==> config.mk <==
export PLATFORM = ihp-sg13g2
export DESIGN_NAME = uart_mmio_master_flat
export DESIGN_NICKNAME = d
export VERILOG_FILES = /design/src/rtl/uart_pkg.sv /design/src/rtl/uart_mmio_master_if.sv /design/src/rtl/uart_poll_timer.sv /design/src/rtl/uart_mmio_master.sv /design/src/flat_wrapper.sv
export SDC_FILE = /design/constraint.sdc
export NUM_CORES = 1
export LEC_CHECK = 0
export ABC_CLOCK_PERIOD_IN_PS = 2000
export BUFFER_PORTS_ARGS = -buffer_cell sg13g2_buf_2
export CORE_MARGIN = 30
export CORE_UTILIZATION = 51
export DETAILED_ROUTE_END_ITERATION = 8
export PLACE_DENSITY = 0.85
export RECOVER_POWER = 25
export SLEW_MARGIN = 10
export SYNTH_ARGS = -nofsm -noshare
export SYNTH_HDL_FRONTEND = slang
export SYNTH_SLANG_ARGS = --single-unit
export TNS_END_PERCENT = 50
==> constraint.sdc <==
create_clock -name clk -period 2 [get_ports clk]
set_input_delay 0.1 -clock clk [delete_from_list [all_inputs] [get_ports clk]]
set_output_delay 0.1 -clock clk [all_outputs]
set_load 0.01 [all_outputs]
==> src/rtl/uart_pkg.sv <==
// Shared definitions for the UART MMIO master.
// Holds the peripheral register word indices, the FSM state encoding, the
// arbitration grant type and a helper that flags the polling (wait) states.
package uart_pkg;

    // Word indices into the UART peripheral register window.
    localparam int unsigned UART_TX_DATA = 1;
    localparam int unsigned UART_TX_SEND = 2;
    localparam int unsigned UART_TX_FIN  = 3;
    localparam int unsigned UART_RX_DATA = 4;
    localparam int unsigned UART_RX_FLAG = 5;
    localparam int unsigned UART_RX_CLR  = 6;
    localparam int unsigned UART_TX_BUSY = 7;

    typedef enum logic [3:0] {
        StIdle,
        StRxPoll,
        StRxRead,
        StRxClrSet,
        StRxClrWait,
        StRxClrRel,
        StTxLoad,
        StTxStart,
        StTxWaitFin,
        StTxStop,
        StTxWaitIdle
    } state_e;

    // Side that was serviced most recently; used to alternate TX and RX.
    typedef enum logic {
        GrantTx,
        GrantRx
    } grant_e;

    // States that poll a status word and are guarded by the timeout counter.
    function automatic logic is_wait_state(state_e s);
        return (s == StRxClrWait) || (s == StTxWaitFin) || (s == StTxWaitIdle);
    endfunction

endpackage

==> src/rtl/uart_mmio_master_if.sv <==
// Memory-mapped bus between the MMIO master and the UART peripheral.
//   wd      : write data (master -> peripheral)
//   address : word index, 0..7, upper bits zero (master -> peripheral)
//   we      : one-cycle write enable (master -> peripheral)
//   rd      : combinational read data for the current address (peripheral -> master)
interface uart_mmio_master_if #(
    parameter int unsigned DATA_WIDTH = 32
);
    logic [DATA_WIDTH-1:0] wd;
    logic [DATA_WIDTH-1:0] address;
    logic                  we;
    logic [DATA_WIDTH-1:0] rd;

    modport master (
        output wd,
        output address,
        output we,
        input  rd
    );

    modport slave (
        input  wd,
        input  address,
        input  we,
        output rd
    );
endinterface

==> src/rtl/uart_poll_timer.sv <==
// Timeout counter shared by every polling state of the MMIO master.
//   clk, rst_n : clock and asynchronous active-low reset
//   load       : clear the count (asserted on entry to a wait state)
//   en         : the FSM is currently in a wait state; count one cycle
//   expired    : the current cycle is the TIMEOUT_CYCLES-th cycle of the wait
module uart_poll_timer #(
    parameter int unsigned TIMEOUT_CYCLES = 1048576,
    parameter int unsigned CNT_W          = 21
) (
    input  logic clk,
    input  logic rst_n,
    input  logic load,
    input  logic en,
    output logic expired
);

    localparam logic [CNT_W-1:0] LastCount = CNT_W'(TIMEOUT_CYCLES - 1);

    logic [CNT_W-1:0] cnt_q, cnt_d;

    // cnt_q is 0 in the first cycle of a wait, so the wait lasts exactly
    // TIMEOUT_CYCLES cycles when it expires.
    assign expired = en && (cnt_q == LastCount);

    always_comb begin
        cnt_d = cnt_q;
        if (load) begin
            cnt_d = '0;
        end else if (en && !expired) begin
            cnt_d = cnt_q + 1'b1;
        end
    end

    always_ff @(posedge clk or negedge rst_n) begin
        if (!rst_n) begin
            cnt_q <= '0;
        end else begin
            cnt_q <= cnt_d;
        end
    end

endmodule

==> src/rtl/uart_mmio_master.sv <==
// Hardware bus initiator for the UART peripheral register window.
// Moves client TX bytes into the UART and received bytes out of it, without CPU polling.
//   clk, rst_n  : clock and asynchronous active-low reset
//   tx_byte     : byte to transmit, taken when tx_valid && tx_ready
//   tx_valid    : tx_byte is valid
//   tx_ready    : one-entry holding register is empty
//   rx_byte     : last received byte
//   rx_valid    : one-cycle strobe, rx_byte is new
//   timeout_err : sticky, set on any poll timeout, cleared only by reset
//   bus         : wd/address/we outputs (registered) and combinational rd input
module uart_mmio_master
    import uart_pkg::*;
#(
    parameter int unsigned DATA_WIDTH     = 32,
    parameter int unsigned TIMEOUT_CYCLES = 1048576,
    parameter int unsigned CNT_W          = 21
) (
    input  logic                clk,
    input  logic                rst_n,
    input  logic [7:0]          tx_byte,
    input  logic                tx_valid,
    output logic                tx_ready,
    output logic [7:0]          rx_byte,
    output logic                rx_valid,
    output logic                timeout_err,
    uart_mmio_master_if.master  bus
);

    state_e                state_q, state_d;
    grant_e                grant_q, grant_d;
    logic                  hold_full_q, hold_full_d;
    logic [7:0]            hold_q, hold_d;
    logic                  tx_abort_q, tx_abort_d;
    logic [7:0]            rx_byte_q, rx_byte_d;
    logic                  rx_valid_q, rx_valid_d;
    logic                  timeout_err_q, timeout_err_d;
    logic [DATA_WIDTH-1:0] wd_q, wd_d;
    logic [DATA_WIDTH-1:0] address_q, address_d;
    logic                  we_q, we_d;

    logic timer_load, timer_en, timer_expired;
    logic rd_bit0;
    logic rd_unused;

    assign rd_bit0   = bus.rd[0];
    assign rd_unused = ^bus.rd[DATA_WIDTH-1:8];

    // ------------------------------------------------------------------
    // Poll timeout counter
    // ------------------------------------------------------------------
    assign timer_load = (state_d != state_q) && is_wait_state(state_d);
    assign timer_en   = is_wait_state(state_q);

    uart_poll_timer #(
        .TIMEOUT_CYCLES (TIMEOUT_CYCLES),
        .CNT_W          (CNT_W)
    ) u_poll_timer (
        .clk     (clk),
        .rst_n   (rst_n),
        .load    (timer_load),
        .en      (timer_en),
        .expired (timer_expired)
    );

    // ------------------------------------------------------------------
    // Sequencer next state
    // ------------------------------------------------------------------
    always_comb begin
        state_d       = state_q;
        grant_d       = grant_q;
        tx_abort_d    = tx_abort_q;
        timeout_err_d = timeout_err_q;

        unique case (state_q)
            StIdle: begin
                // A full hold register goes first only if RX had the last turn,
                // giving strict alternation when both sides are busy.
                if (hold_full_q && (grant_q == GrantRx)) begin
                    state_d = StTxLoad;
                end else begin
                    state_d = StRxPoll;
                end
            end
            StRxPoll: begin
                if (rd_bit0) begin
                    state_d = StRxRead;
                end else begin
                    grant_d = GrantRx;
                    state_d = StIdle;
                end
            end
            StRxRead:   state_d = StRxClrSet;
            StRxClrSet: state_d = StRxClrWait;
            StRxClrWait: begin
                if (!rd_bit0) begin
                    state_d = StRxClrRel;
                end else if (timer_expired) begin
                    timeout_err_d = 1'b1;
                    state_d       = StRxClrRel;
                end
            end
            StRxClrRel: begin
                grant_d = GrantRx;
                state_d = StIdle;
            end
            StTxLoad:  state_d = StTxStart;
            StTxStart: state_d = StTxWaitFin;
            StTxWaitFin: begin
                if (rd_bit0) begin
                    state_d = StTxStop;
                end else if (timer_expired) begin
                    timeout_err_d = 1'b1;
                    tx_abort_d    = 1'b1;
                    state_d       = StTxStop;
                end
            end
            StTxStop: begin
                // After a timeout the byte is dropped: release send and skip the
                // busy wait.
                if (tx_abort_q) begin
                    tx_abort_d = 1'b0;
                    grant_d    = GrantTx;
                    state_d    = StIdle;
                end else begin
                    state_d = StTxWaitIdle;
                end
            end
            StTxWaitIdle: begin
                if (!rd_bit0) begin
                    grant_d = GrantTx;
                    state_d = StIdle;
                end else if (timer_expired) begin
                    timeout_err_d = 1'b1;
                    tx_abort_d    = 1'b1;
                    state_d       = StTxStop;
                end
            end
            default: state_d = StIdle;
        endcase
    end

    // ------------------------------------------------------------------
    // Bus outputs: decoded from the next state and registered, so the
    // address is stable for the whole cycle spent in each state.
    // ------------------------------------------------------------------
    always_comb begin
        address_d = '0;
        wd_d      = '0;
        we_d      = 1'b0;

        unique case (state_d)
            StRxPoll, StRxClrWait: address_d = DATA_WIDTH'(UART_RX_FLAG);
            StRxRead:              address_d = DATA_WIDTH'(UART_RX_DATA);
            StRxClrSet: begin
                we_d      = 1'b1;
                address_d = DATA_WIDTH'(UART_RX_CLR);
                wd_d      = DATA_WIDTH'(1);
            end
            StRxClrRel: begin
                we_d      = 1'b1;
                address_d = DATA_WIDTH'(UART_RX_CLR);
            end
            StTxLoad: begin
                we_d      = 1'b1;
                address_d = DATA_WIDTH'(UART_TX_DATA);
                wd_d      = DATA_WIDTH'(hold_q);
            end
            StTxStart: begin
                we_d      = 1'b1;
                address_d = DATA_WIDTH'(UART_TX_SEND);
                wd_d      = DATA_WIDTH'(1);
            end
            StTxWaitFin: address_d = DATA_WIDTH'(UART_TX_FIN);
            StTxStop: begin
                we_d      = 1'b1;
                address_d = DATA_WIDTH'(UART_TX_SEND);
            end
            StTxWaitIdle: address_d = DATA_WIDTH'(UART_TX_BUSY);
            default: ;
        endcase
    end

    // ------------------------------------------------------------------
    // Holding register and RX capture
    // ------------------------------------------------------------------
    always_comb begin
        hold_full_d = hold_full_q;
        hold_d      = hold_q;
        // TX_LOAD is only entered with a full hold, so no accept can collide.
        if (state_q == StTxLoad) begin
            hold_full_d = 1'b0;
        end else if (tx_valid && !hold_full_q) begin
            hold_full_d = 1'b1;
            hold_d      = tx_byte;
        end
    end

    always_comb begin
        rx_valid_d = (state_q == StRxRead);
        rx_byte_d  = rx_byte_q;
        if (state_q == StRxRead) begin
            rx_byte_d = bus.rd[7:0];
        end
    end

    // ------------------------------------------------------------------
    // State registers
    // ------------------------------------------------------------------
    always_ff @(posedge clk or negedge rst_n) begin
        if (!rst_n) begin
            state_q       <= StIdle;
            grant_q       <= GrantTx;
            hold_full_q   <= 1'b0;
            hold_q        <= '0;
            tx_abort_q    <= 1'b0;
            rx_byte_q     <= '0;
            rx_valid_q    <= 1'b0;
            timeout_err_q <= 1'b0;
            wd_q          <= '0;
            address_q     <= '0;
            we_q          <= 1'b0;
        end else begin
            state_q       <= state_d;
            grant_q       <= grant_d;
            hold_full_q   <= hold_full_d;
            hold_q        <= hold_d;
            tx_abort_q    <= tx_abort_d;
            rx_byte_q     <= rx_byte_d;
            rx_valid_q    <= rx_valid_d;
            timeout_err_q <= timeout_err_d;
            wd_q          <= wd_d;
            address_q     <= address_d;
            we_q          <= we_d;
        end
    end

    assign tx_ready    = !hold_full_q;
    assign rx_byte     = rx_byte_q;
    assign rx_valid    = rx_valid_q;
    assign timeout_err = timeout_err_q;
    assign bus.wd      = wd_q;
    assign bus.address = address_q;
    assign bus.we      = we_q;

endmodule

==> src/flat_wrapper.sv <==
// flat-port wrapper written by rule: the top's interface ports become plain ports
module uart_mmio_master_flat import uart_pkg::*;
#(
    parameter int unsigned DATA_WIDTH     = 32,
    parameter int unsigned TIMEOUT_CYCLES = 1048576,
    parameter int unsigned CNT_W          = 21
)
  (clk, rst_n, tx_byte, tx_valid, tx_ready, rx_byte, rx_valid, timeout_err, bus_wd, bus_address, bus_we, bus_rd);
  uart_mmio_master_if #(.DATA_WIDTH(DATA_WIDTH)) bus_i ();
  input  logic clk;
  input  logic rst_n;
  input  logic [7:0] tx_byte;
  input  logic tx_valid;
  output logic tx_ready;
  output logic [7:0] rx_byte;
  output logic rx_valid;
  output logic timeout_err;
  output wire logic [$bits(bus_i.wd)-1:0] bus_wd;
  output wire logic [$bits(bus_i.address)-1:0] bus_address;
  output wire logic [$bits(bus_i.we)-1:0] bus_we;
  input wire logic [$bits(bus_i.rd)-1:0] bus_rd;
  assign bus_wd = bus_i.wd;
  assign bus_address = bus_i.address;
  assign bus_we = bus_i.we;
  assign bus_i.rd = bus_rd;
  uart_mmio_master #(.DATA_WIDTH(DATA_WIDTH), .TIMEOUT_CYCLES(TIMEOUT_CYCLES), .CNT_W(CNT_W)) u_core (.clk(clk), .rst_n(rst_n), .tx_byte(tx_byte), .tx_valid(tx_valid), .tx_ready(tx_ready), .rx_byte(rx_byte), .rx_valid(rx_valid), .timeout_err(timeout_err), .bus(bus_i));
endmodule
==> qor.csv, run 1 <==
metric,value,unit
run_status,finished with violations,
violations,fanout limit,
path_class,flip-flop to flip-flop,
cts-resized-gates,0,
rsz0062_at_grt,false,
synth.most_common_cell,buf_1,
swShare,0.251,
ant_nets,0,
diodes,0,
wirelength_metal2,5720,um
p_int,0.00313,W
wl_per_cell,27.5,um
drt_iter0_drc,175,
worst_pin_slew,0.538,ns
postCtsSetupRepairBufs,0,
max_cap_viol_count,0,
worst-path-buf-inv,2,
yosys_warnings,1,
yosysSeqAreaShare,0.526,
dpl.hpwl,8510,um
cts-root-buf,buf_4,
grt_pass1_vias,2465,
yosysUniqueCellTypes,32,
area_delta_synth_final,20.7,%
worstPathArrival,1.97,ns
fmax,571,MHz
yosys.area.top_type_share,0.526,
pre_cts_slack,0.294,ns
path_max_fanout,8,
nWellTaps,0,
grt_use_metal4,0.00426,
drc_errors,0,
core,0.0104,mm^2
setup_tns,0,ns
post_drt_via_cell_ratio,5.67,
busiest_layer,Metal2,
slew_violations,0,
antenna_found_initial,0,
drv_fanout,1,
route.metal4.wl,560,um
io_pins,119,
cp_slowest_cell,nor4_2,
syn_area,0.00540,mm^2
clock_path_buffers,2,
metal2_usage,0.143,
p_seq_frac,0.524,
overflow,0,
peakVddDrop,5.59,mV
drive_gt1_frac,0.138,
cp-start-kind,flip-flop,
cts_sinks,58,
htreeDepth,4,
syn_area_per_cell,16.8,um^2
first_pass_iters,4,
yosys-top-cells-count,"60 x buf_1, 58 x dfrbpq_1, 30 x nor2_1, 16 x and2_1, 16 x mux2_1",
place_congestion,0.530,
critical_path_required,2.22,ns
grt_util_all_layers,0.0588,
num_rows,27,
max-slew-margin-rel,0.785,
yosys_most_used_dff,dfrbpq_1,
floorplan.initialDensity,0.517,
die_w,163,um
powerDensity,641,mW/mm^2
skew,0.00411,ns
die_h,163,um
hold_buffers,16,
grt_pass1_wl,16900,um
clkLatencyLatePin,0.33,ns
p_leak,289,nW
path_delay_family,simple AND/OR/NAND/NOR gates,
via_count,2337,
yosys.area.top_type,dfrbpq_1,
finalCriticalPeriod,1.75,ns
grt_max_degree,17,
ys_top_cells_by_area,"dfrbpq_1 53%, buf_1 8.1%, mux2_1 5.4%",
final_nets,451,
ys_ff_latch,58,
finalWorstSetupSlack,0.249,ns
slowest_delay,0.47,ns
endpoint_kind,flip-flop,
cts_tree,built,
port_buffers,41,
p_switching,0.00105,W
postSynthCellCount,321,
grt_use_metal3,0.0940,
path_cells,buf_1 -> nor2_1 -> nand3_1 -> nand2_1 -> o21ai_1 -> nor4_2 -> buf_1 -> nor2_1,
wl_metal3,5050,um
hold_viol,0,
cts_buffers,17,
die-area,0.0265,mm^2
min_period_over_period,0.876,
clkTransAtPathRegs,0.03,ns
setup_violations,0,
clkPwrFrac,0.228,
combPwrFrac,0.249,
wirelength,11300,um
worstHoldPathType,input port to flip-flop,
-- worst paths after layout --
kind,slack (ns),startpoint,to,depth (start not counted)
max,0.25,u_core.state_q[3],u_core.u_poll_timer.cnt_q[3],8
min,0.04,bus_rd[0],u_core.grant_q,4
max reg2reg,0.25,u_core.state_q[3],u_core.u_poll_timer.cnt_q[3],8
min reg2reg,0.28,u_core.hold_q[5],u_core.bus.wd[5],1
max in group asynchronous,1.02,rst_n,u_core.state_q[2],4
min in group asynchronous,0.47,rst_n,u_core.u_poll_timer.cnt_q[12],2
-- through the flow --
step | utilization | hold WS (ns) | cells | area (um^2) | total power (W)
global placement | 0.559 | 0.262 | 372 | 5830 | 0.00314
finish | 0.624 | 0.0361 | 412 | 6520 | 0.00418
global route | 0.624 | 0.0503 | 412 | 6520 | 0.00437
floorplan | - | 0.197 | 373 | 5780 | 0.00285
CTS | 0.624 | 0.0126 | 411 | 6510 | 0.00419
detailed placement | 0.559 | 0.266 | 372 | 5830 | 0.00320
-- state kept, by name, summed over array words and instances (netlist names) --
register	count
u_core.u_poll_timer.cnt_q	21
u_core.bus.wd	8
u_core.hold_q	8
u_core.rx_byte	8
u_core.state_q	4
u_core.bus.address	3
u_core.bus.we	1
u_core.grant_q	1
u_core.hold_full_q	1
u_core.rx_valid	1
u_core.timeout_err	1
u_core.tx_abort_q	1
-- logic make-up after synthesis --
| logic type | synth area share |
|---|---|
| and+or+nand+nor | 0.209 |
| buffers and inverters | 0.105 |
| DFF | 0.526 |
| AOI/OAI and AO/OA | 0.0591 |
| xor gates and xnor gates | 0.0457 |
| muxes | 0.0538 |
| other | 0.00134 |
-- worst reg2reg max path: cells and delay by family, from the launching register on --
| kind | cells | stage delay (ns) |
|---|---|---|
| AOI/OAI and AO/OA | 1 | 0.12 |
| and+or+nand+nor | 5 | 0.91 |
| buffers and inverters | 2 | 0.36 |
| DFF | 1 | 0.24 |
-- area by class of cell --
| class | count | area, um^2 |
|---|---|---|
| Timing Repair Buffer | 82 | 827 |
| Sequential cell | 58 | 2840 |
| Clock inverter | 6 | 32.7 |
| Tie cell | 53 | 385 |
| Multi-Input combinational cell | 186 | 1980 |
| Clock buffer | 17 | 392 |
| Inverter | 10 | 54.4 |
| Fill cell | 507 | 3920 |
-- layer usage --
layer,part of all wire,vias to the layer above
Metal5,0.0012,-
Metal4,0.049,2
Metal2,0.50,1035
Metal3,0.44,96
Metal1,-,1204
-- power by group through the flow --
stage	Clock, W	Sequential (W)	Combinational, W
2_1_floorplan	0	0.00218	0.000664
4_1_cts	0.000968	0.00218	0.00104
3_3_place_gp	0	0.00218	0.000965
6_report	0.000952	0.00219	0.00104
3_5_place_dp	0	0.00219	0.00101
5_1_grt	0.00102	0.00221	0.00115
-- cell usage in the layout (no fill, tap or decap) --
cell,Yosys,layout
or2_1,5,5
nand4_1,9,9
o21ai_1,12,12
nand3_1,13,13
nand3b_1,1,1
a21o_1,2,2
nor4_1,3,3
tielo,1,53
nor4_2,2,2
nor2_1,30,30
and4_1,1,1
nand2_1,12,12
and2_1,16,16
a22oi_1,6,6
a21oi_1,10,10
nor3_2,2,2
nand2b_1,4,4
a221oi_1,2,2
nor2b_1,6,6
buf_8,0,17
dlygate4sd3_1,0,17
nor3_1,8,8
buf_4,4,1
and3_1,4,4
dfrbpq_1,58,58
inv_1,10,16
xor2_1,15,15
xnor2_1,2,2
buf_1,60,30
mux2_1,16,16
or4_1,1,1
or3_1,3,3
buf_2,2,34
nor2b_2,1,1
Note: power is estimated with default switching activity, not from simulation.
==> inputs of run 2 (changes only) <==
--- a/config.mk
+++ b/config.mk
@@ -10,6 +10,7 @@
 export CORE_MARGIN = 30
 export CORE_UTILIZATION = 51
 export DETAILED_ROUTE_END_ITERATION = 8
+export HOLD_SLACK_MARGIN = 0.12
 export PLACE_DENSITY = 0.85
 export RECOVER_POWER = 25
 export SLEW_MARGIN = 10
==> run 2 against run 1 <==
The run still ends with fanout limit unresolved. Combinational power hardly changed. Cell count up 0.24%. Core utilization grew 0.16 points. Fmax grew 0.23%. Final area is 0.25% higher. Non-clock buffer count grew 1. Sequential share of layout area is 0.11 points lower. Clock skew about the same. Flip-flop and latch count unchanged. First-iteration DRC count fell by 11%. Die area did not move. Critical endpoint unchanged. Largest power group unchanged.
==> qor.csv, run 2 (synthesis gave the netlist of run 1 again) <==
metric,value,unit,change
cp-start-kind,flip-flop,,
first_pass_iters,4,,unchanged
holdCritStartpoint,u_core.hold_q[5],,
skew,0.00406,ns,-0.0000520 ns
grt_max_degree,17,,unchanged
rsz0062_at_grt,false,,
worstPathArrival,1.96,ns,about the same
metal2_usage,0.144,,+0.00102
peakVddDrop,5.57,mV,-0.22%
p_leak,289,nW,-0.14%
drive_gt1_frac,0.138,,-0.000335
die-area,0.0265,mm^2,unchanged
cts_sinks,58,,unchanged
setup_tns,0,ns,unchanged
max-slew-margin-rel,0.790,,+0.00442
worstHoldPathType,flip-flop to flip-flop,,
hold_viol,0,,unchanged
antenna_found_initial,0,,unchanged
largest_register_ffs,21,,unchanged
dpl.hpwl,8510,um,unchanged
postCtsSetupRepairBufs,0,,unchanged
finalWorstSetupSlack,0.253,ns,+0.00408 ns
ff2ff_path_depth,8,,unchanged
path_max_fanout,8,,unchanged
busiest_layer,Metal2,,
ant_nets,0,,unchanged
drt_iter0_drc,155,,-11%
cts_tree,built,,
diodes,0,,unchanged
clkTransAtPathRegs,0.03,ns,about the same
grt_util_all_layers,0.0599,,+0.00112
nWellTaps,0,,unchanged
worst_pin_slew,0.527,ns,-0.0111 ns
drv_fanout,1,,unchanged
reg2reg_to,u_core.u_poll_timer.cnt_q[3],,
powerDensity,642,mW/mm^2,+0.15%
grt_use_metal3,0.0951,,+0.00119
port_buffers,41,,unchanged
clock_path_buffers,2,,unchanged
grt_use_metal4,0.00682,,+0.00256
io_pins,119,,unchanged
die_w,163,um,unchanged
die_h,163,um,unchanged
path_class,flip-flop to flip-flop,,
pre_cts_slack,0.294,ns,unchanged
clkLatencyLatePin,0.33,ns,about the same
overflow,0,,unchanged
r2r_slack,0.25,ns,about the same
floorplan.initialDensity,0.517,,unchanged
finalCriticalPeriod,1.75,ns,-0.00408 ns
slew_violations,0,,unchanged
largest_register,u_core.u_poll_timer.cnt_q,,
hold_depth,1,,-3
place_congestion,0.530,,unchanged
run_status,finished with violations,,
min_period_over_period,0.874,,-0.00204
wirelength,11500,um,+1.5%
setup_violations,0,,unchanged
post_drt_via_cell_ratio,5.72,,+0.83%
htreeDepth,4,,unchanged
final_nets,452,,+0.22%
cts_buffers,17,,unchanged
hold_end,u_core.bus.wd[5],,
grt_pass1_vias,2515,,+2.0%
cts-root-buf,buf_4,,
via_count,2362,,+1.1%
reg2reg_from,u_core.state_q[3],,
grt_pass1_wl,17100,um,+1.6%
core,0.0104,mm^2,unchanged
endpoint_kind,flip-flop,,
wl_per_cell,27.9,um,+1.3%
layout_commonest_cell,dfrbpq_1,,
fmax,572,MHz,+0.23%
area_delta_synth_final,21.0,%,
final_cell_mix,"58 x dfrbpq_1, 53 x tielo, 34 x buf_2",,
max_cap_viol_count,0,,unchanged
num_rows,27,,unchanged
critical_path_required,2.22,ns,about the same
violations,fanout limit,,
drc_errors,0,,unchanged
-- run 2: cell types whose count changed in the layout (fill, tap and decap cells not counted) --
cell | before | now
dlygate4sd3_1 | 17 | 18
-- run 2: area by class of cell --
class / instances / area [um^2]
Inverter: 10 / 54.4
Tie cell: 53 / 385
Timing Repair Buffer: 83 / 844
Multi-Input combinational cell: 186 / 1980
Sequential cell: 58 / 2840
Clock buffer: 17 / 392
Fill cell: 504 / 3900
Clock inverter: 6 / 32.7
-- run 2: metal layers --
metal	vias to the layer above	part of all wire	wire length (um)
Metal1	1206	-	-
Metal2	1065	0.49	5680
Metal3	91	0.45	5160
Metal4	0	0.058	670
Metal5	-	0	0
-- run 2: timing repair --
item / 4_1_cts / 5_1_grt
resized for setup: 0 / 0
hold buffers: 18 / 0
setup endpoints to repair: 0 / 0
endpoints found under the hold margin: 21 / 0
-- run 2: how the worst max path moves through the flow --
stage,endpoint,slack (ns),start,cells after the start
finish,u_core.u_poll_timer.cnt_q[3],0.25,u_core.state_q[3],8
global route,u_core.u_poll_timer.cnt_q[3],0.16,u_core.state_q[1],8
CTS,u_core.u_poll_timer.cnt_q[3],0.29,u_core.state_q[1],7
detailed placement,u_core.u_poll_timer.cnt_q[3],0.29,u_core.state_q[1],7
global placement,u_core.u_poll_timer.cnt_q[1],0.41,u_core.state_q[1],7
floorplan,u_core.u_poll_timer.cnt_q[12],0.52,u_core.u_poll_timer.cnt_q[18],9
-- run 2: worst max-delay path: stages (launching register included) --
cell and delay [ns]:
dfrbpq_1 0.24, buf_1 0.14, nor2_1 0.18, nand3_1 0.12, nand2_1 0.09, o21ai_1 0.12
nor4_2 0.46, buf_1 0.22, nor2_1 0.06
-- run 2: stage by stage --
stage	area [um^2]	utilization	total power, W	hold WS [ns]	std cells
2_1_floorplan	5780	-	0.00285	0.197	373
3_3_place_gp	5830	0.559	0.00314	0.262	372
3_5_place_dp	5830	0.559	0.00320	0.266	372
4_1_cts	6550	0.627	0.00419	0.275	413
5_1_grt	6530	0.626	0.00439	0.290	413
6_report	6530	0.626	0.00419	0.276	413
-- run 2: report_power, final --
group          switching, W  total [W]  internal [W]
Clock              0.000343   0.000954      0.000611
Combinational      0.000579    0.00105      0.000470
Sequential         0.000142    0.00219       0.00205
==> inputs of run 3 (changes only) <==
--- a/config.mk
+++ b/config.mk
@@ -11,7 +11,7 @@
 export CORE_UTILIZATION = 51
 export DETAILED_ROUTE_END_ITERATION = 8
 export HOLD_SLACK_MARGIN = 0.12
-export PLACE_DENSITY = 0.85
+export PLACE_DENSITY = 0.88
 export RECOVER_POWER = 25
 export SLEW_MARGIN = 10
 export SYNTH_ARGS = -nofsm -noshare
==> run 3 against run 2 <==
The flow still finishes with violations (fanout limit). Cell count is 0.48% lower. Wire length is 0.56% higher. Hold slack better by 0.013 ns. Largest cell class unchanged.
==> qor.csv, run 3 (synthesis gave the netlist of run 1 again) <==
metric,value,unit,change
floorplan.initialDensity,0.517,,unchanged
skew,0.00622,ns,+0.00216 ns
largest_register,u_core.u_poll_timer.cnt_q,,
fmax,615,MHz,+7.5%
violations,fanout limit,,
drt_iter0_drc,159,,+2.6%
first_pass_iters,4,,unchanged
dpl.hpwl,8410,um,-1.1%
cp-start-kind,flip-flop,,
die_h,163,um,unchanged
dp.cells,370,,-0.54%
critical_path_required,2.21,ns,about the same
endpoint_kind,flip-flop,,
cts_sinks,58,,unchanged
area_delta_synth_final,20.5,%,
wl_per_cell,28.2,um,+1.0%
cts_tree,built,,
worst_pin_slew,0.453,ns,-0.0744 ns
die_w,163,um,unchanged
worstPathArrival,1.83,ns,-0.13 ns
port_buffers,41,,unchanged
slew_violations,0,,unchanged
antenna_found_initial,0,,unchanged
grt_max_degree,17,,unchanged
post_drt_via_cell_ratio,5.81,,+1.6%
clkTransAtPathRegs,0.03,ns,about the same
path_class,flip-flop to flip-flop,,
layout_commonest_cell,dfrbpq_1,,
peakVddDrop,10.5,mV,+88%
powerDensity,638,mW/mm^2,-0.68%
path_max_fanout,8,,unchanged
num_rows,27,,unchanged
clkLatencyLatePin,0.33,ns,about the same
place_congestion,0.564,,+6.5%
worstHoldPathType,flip-flop to flip-flop,,
clock_path_buffers,2,,unchanged
swShare,0.251,,-0.00269
io_pins,119,,unchanged
diodes,0,,unchanged
overflow,0,,unchanged
cts-resized-gates,0,,unchanged
wirelength,11600,um,+0.56%
drv_fanout,1,,unchanged
p_switching,0.00104,W,-2.2%
hold_viol,0,,unchanged
rsz0062_at_grt,false,,
fin_cells,411,,-0.48%
grt_util_all_layers,0.0598,,-0.000150
grt_pass1_wl,17000,um,-0.89%
min_period_over_period,0.813,,-0.0607
ant_nets,0,,unchanged
cts_buffers,17,,unchanged
clkPwrFrac,0.228,,about the same
nWellTaps,0,,unchanged
max_cap_viol_count,0,,unchanged
setup_tns,0,ns,unchanged
p_int,0.00310,W,-0.77%
final_nets,450,,-0.44%
die-area,0.0265,mm^2,unchanged
core,0.0104,mm^2,unchanged
largest_register_ffs,21,,unchanged
drc_errors,0,,unchanged
finalCriticalPeriod,1.63,ns,-0.121 ns
cts-root-buf,buf_4,,
setup_violations,0,,unchanged
max-slew-margin-rel,0.819,,+0.0297
htreeDepth,4,,unchanged
run_status,finished with violations,,
final_cell_mix,"58 x dfrbpq_1, 53 x tielo, 35 x buf_2",,
p_seq_frac,0.527,,+0.005
p_leak,287,nW,-0.67%
drive_gt1_frac,0.139,,+0.000672
combPwrFrac,0.245,,-0.005
via_count,2389,,+1.1%
grt_pass1_vias,2341,,-6.9%
run 3: cell types whose count changed in the layout (fill, tap and decap cells not counted):
| cell | delta |
|---|---|
| buf_1 | -2 |
| buf_2 | +1 |
| buf_8 | -1 |
run 3: power groups by stage:
| stage | logic, W | registers, W | clock network (W) |
|---|---|---|---|
| finish | 0.00102 | 0.00219 | 0.000945 |
| detailed placement | 0.000981 | 0.00218 | 0 |
| global route | 0.00111 | 0.00221 | 0.00101 |
| global placement | 0.000940 | 0.00217 | 0 |
| CTS | 0.00102 | 0.00218 | 0.000964 |
| floorplan | 0.000664 | 0.00218 | 0 |
run 3: per-layer routing:
layer | global-route usage | up-vias | routed length (um)
Metal2 | 0.154 | 1110 | 6050
Metal5 | 0 | - | 25
Metal4 | 0.000511 | 3 | 430
Metal3 | 0.0920 | 83 | 5070
Metal1 | - | 1193 | -
run 3: metrics by stage:
step | hold WS (ns) | setup slack, ns | cell area (um^2) | util | total power [W]
5_1_grt | 0.293 | 0.231 | 6500 | 0.623 | 0.00433
2_1_floorplan | 0.197 | 0.525 | 5780 | - | 0.00285
3_3_place_gp | 0.257 | 0.436 | 5800 | 0.556 | 0.00311
6_report | 0.288 | 0.374 | 6500 | 0.623 | 0.00415
3_5_place_dp | 0.263 | 0.392 | 5800 | 0.556 | 0.00317
4_1_cts | 0.272 | 0.370 | 6520 | 0.625 | 0.00416
run 3: layout make-up:
| class | instances | area (um^2) |
|---|---|---|
| clock buffer | 17 | 392 |
| clock inverter | 6 | 32.7 |
| fill | 520 | 3930 |
| inverter | 10 | 54.4 |
| multi-input combinational | 186 | 1980 |
| sequential | 58 | 2840 |
| tie | 53 | 385 |
| timing repair buffer | 81 | 815 |
run 3: critical path, cell delays in order (launching register included):
cell	delay (ns)
dfrbpq_1	0.20
buf_1	0.15
buf_1	0.15
nor2_1	0.13
a22oi_1	0.09
nand2b_1	0.09
o21ai_1	0.11
nor4_2	0.25
buf_2	0.18
buf_1	0.12
nor2_1	0.05
run 3: worst paths after layout:
check	startpoint	to	slack, ns	cells past startpoint
hold reg to reg	u_core.hold_q[6]	u_core.bus.wd[6]	0.29	1
min in group asynchronous	rst_n	u_core.hold_q[5]	0.48	2
setup / recovery	u_core.state_q[1]	u_core.u_poll_timer.cnt_q[2]	0.37	10
setup reg to reg	u_core.state_q[1]	u_core.u_poll_timer.cnt_q[2]	0.37	10
hold / removal	u_core.hold_q[6]	u_core.bus.wd[6]	0.29	1
max in group asynchronous	rst_n	u_core.rx_byte[7]	0.99	4
run 3: what timing repair did:
action,4_1_cts,5_1_grt
setup buffers,0,0
endpoints found under the hold margin,21,0
hold buffers,18,0
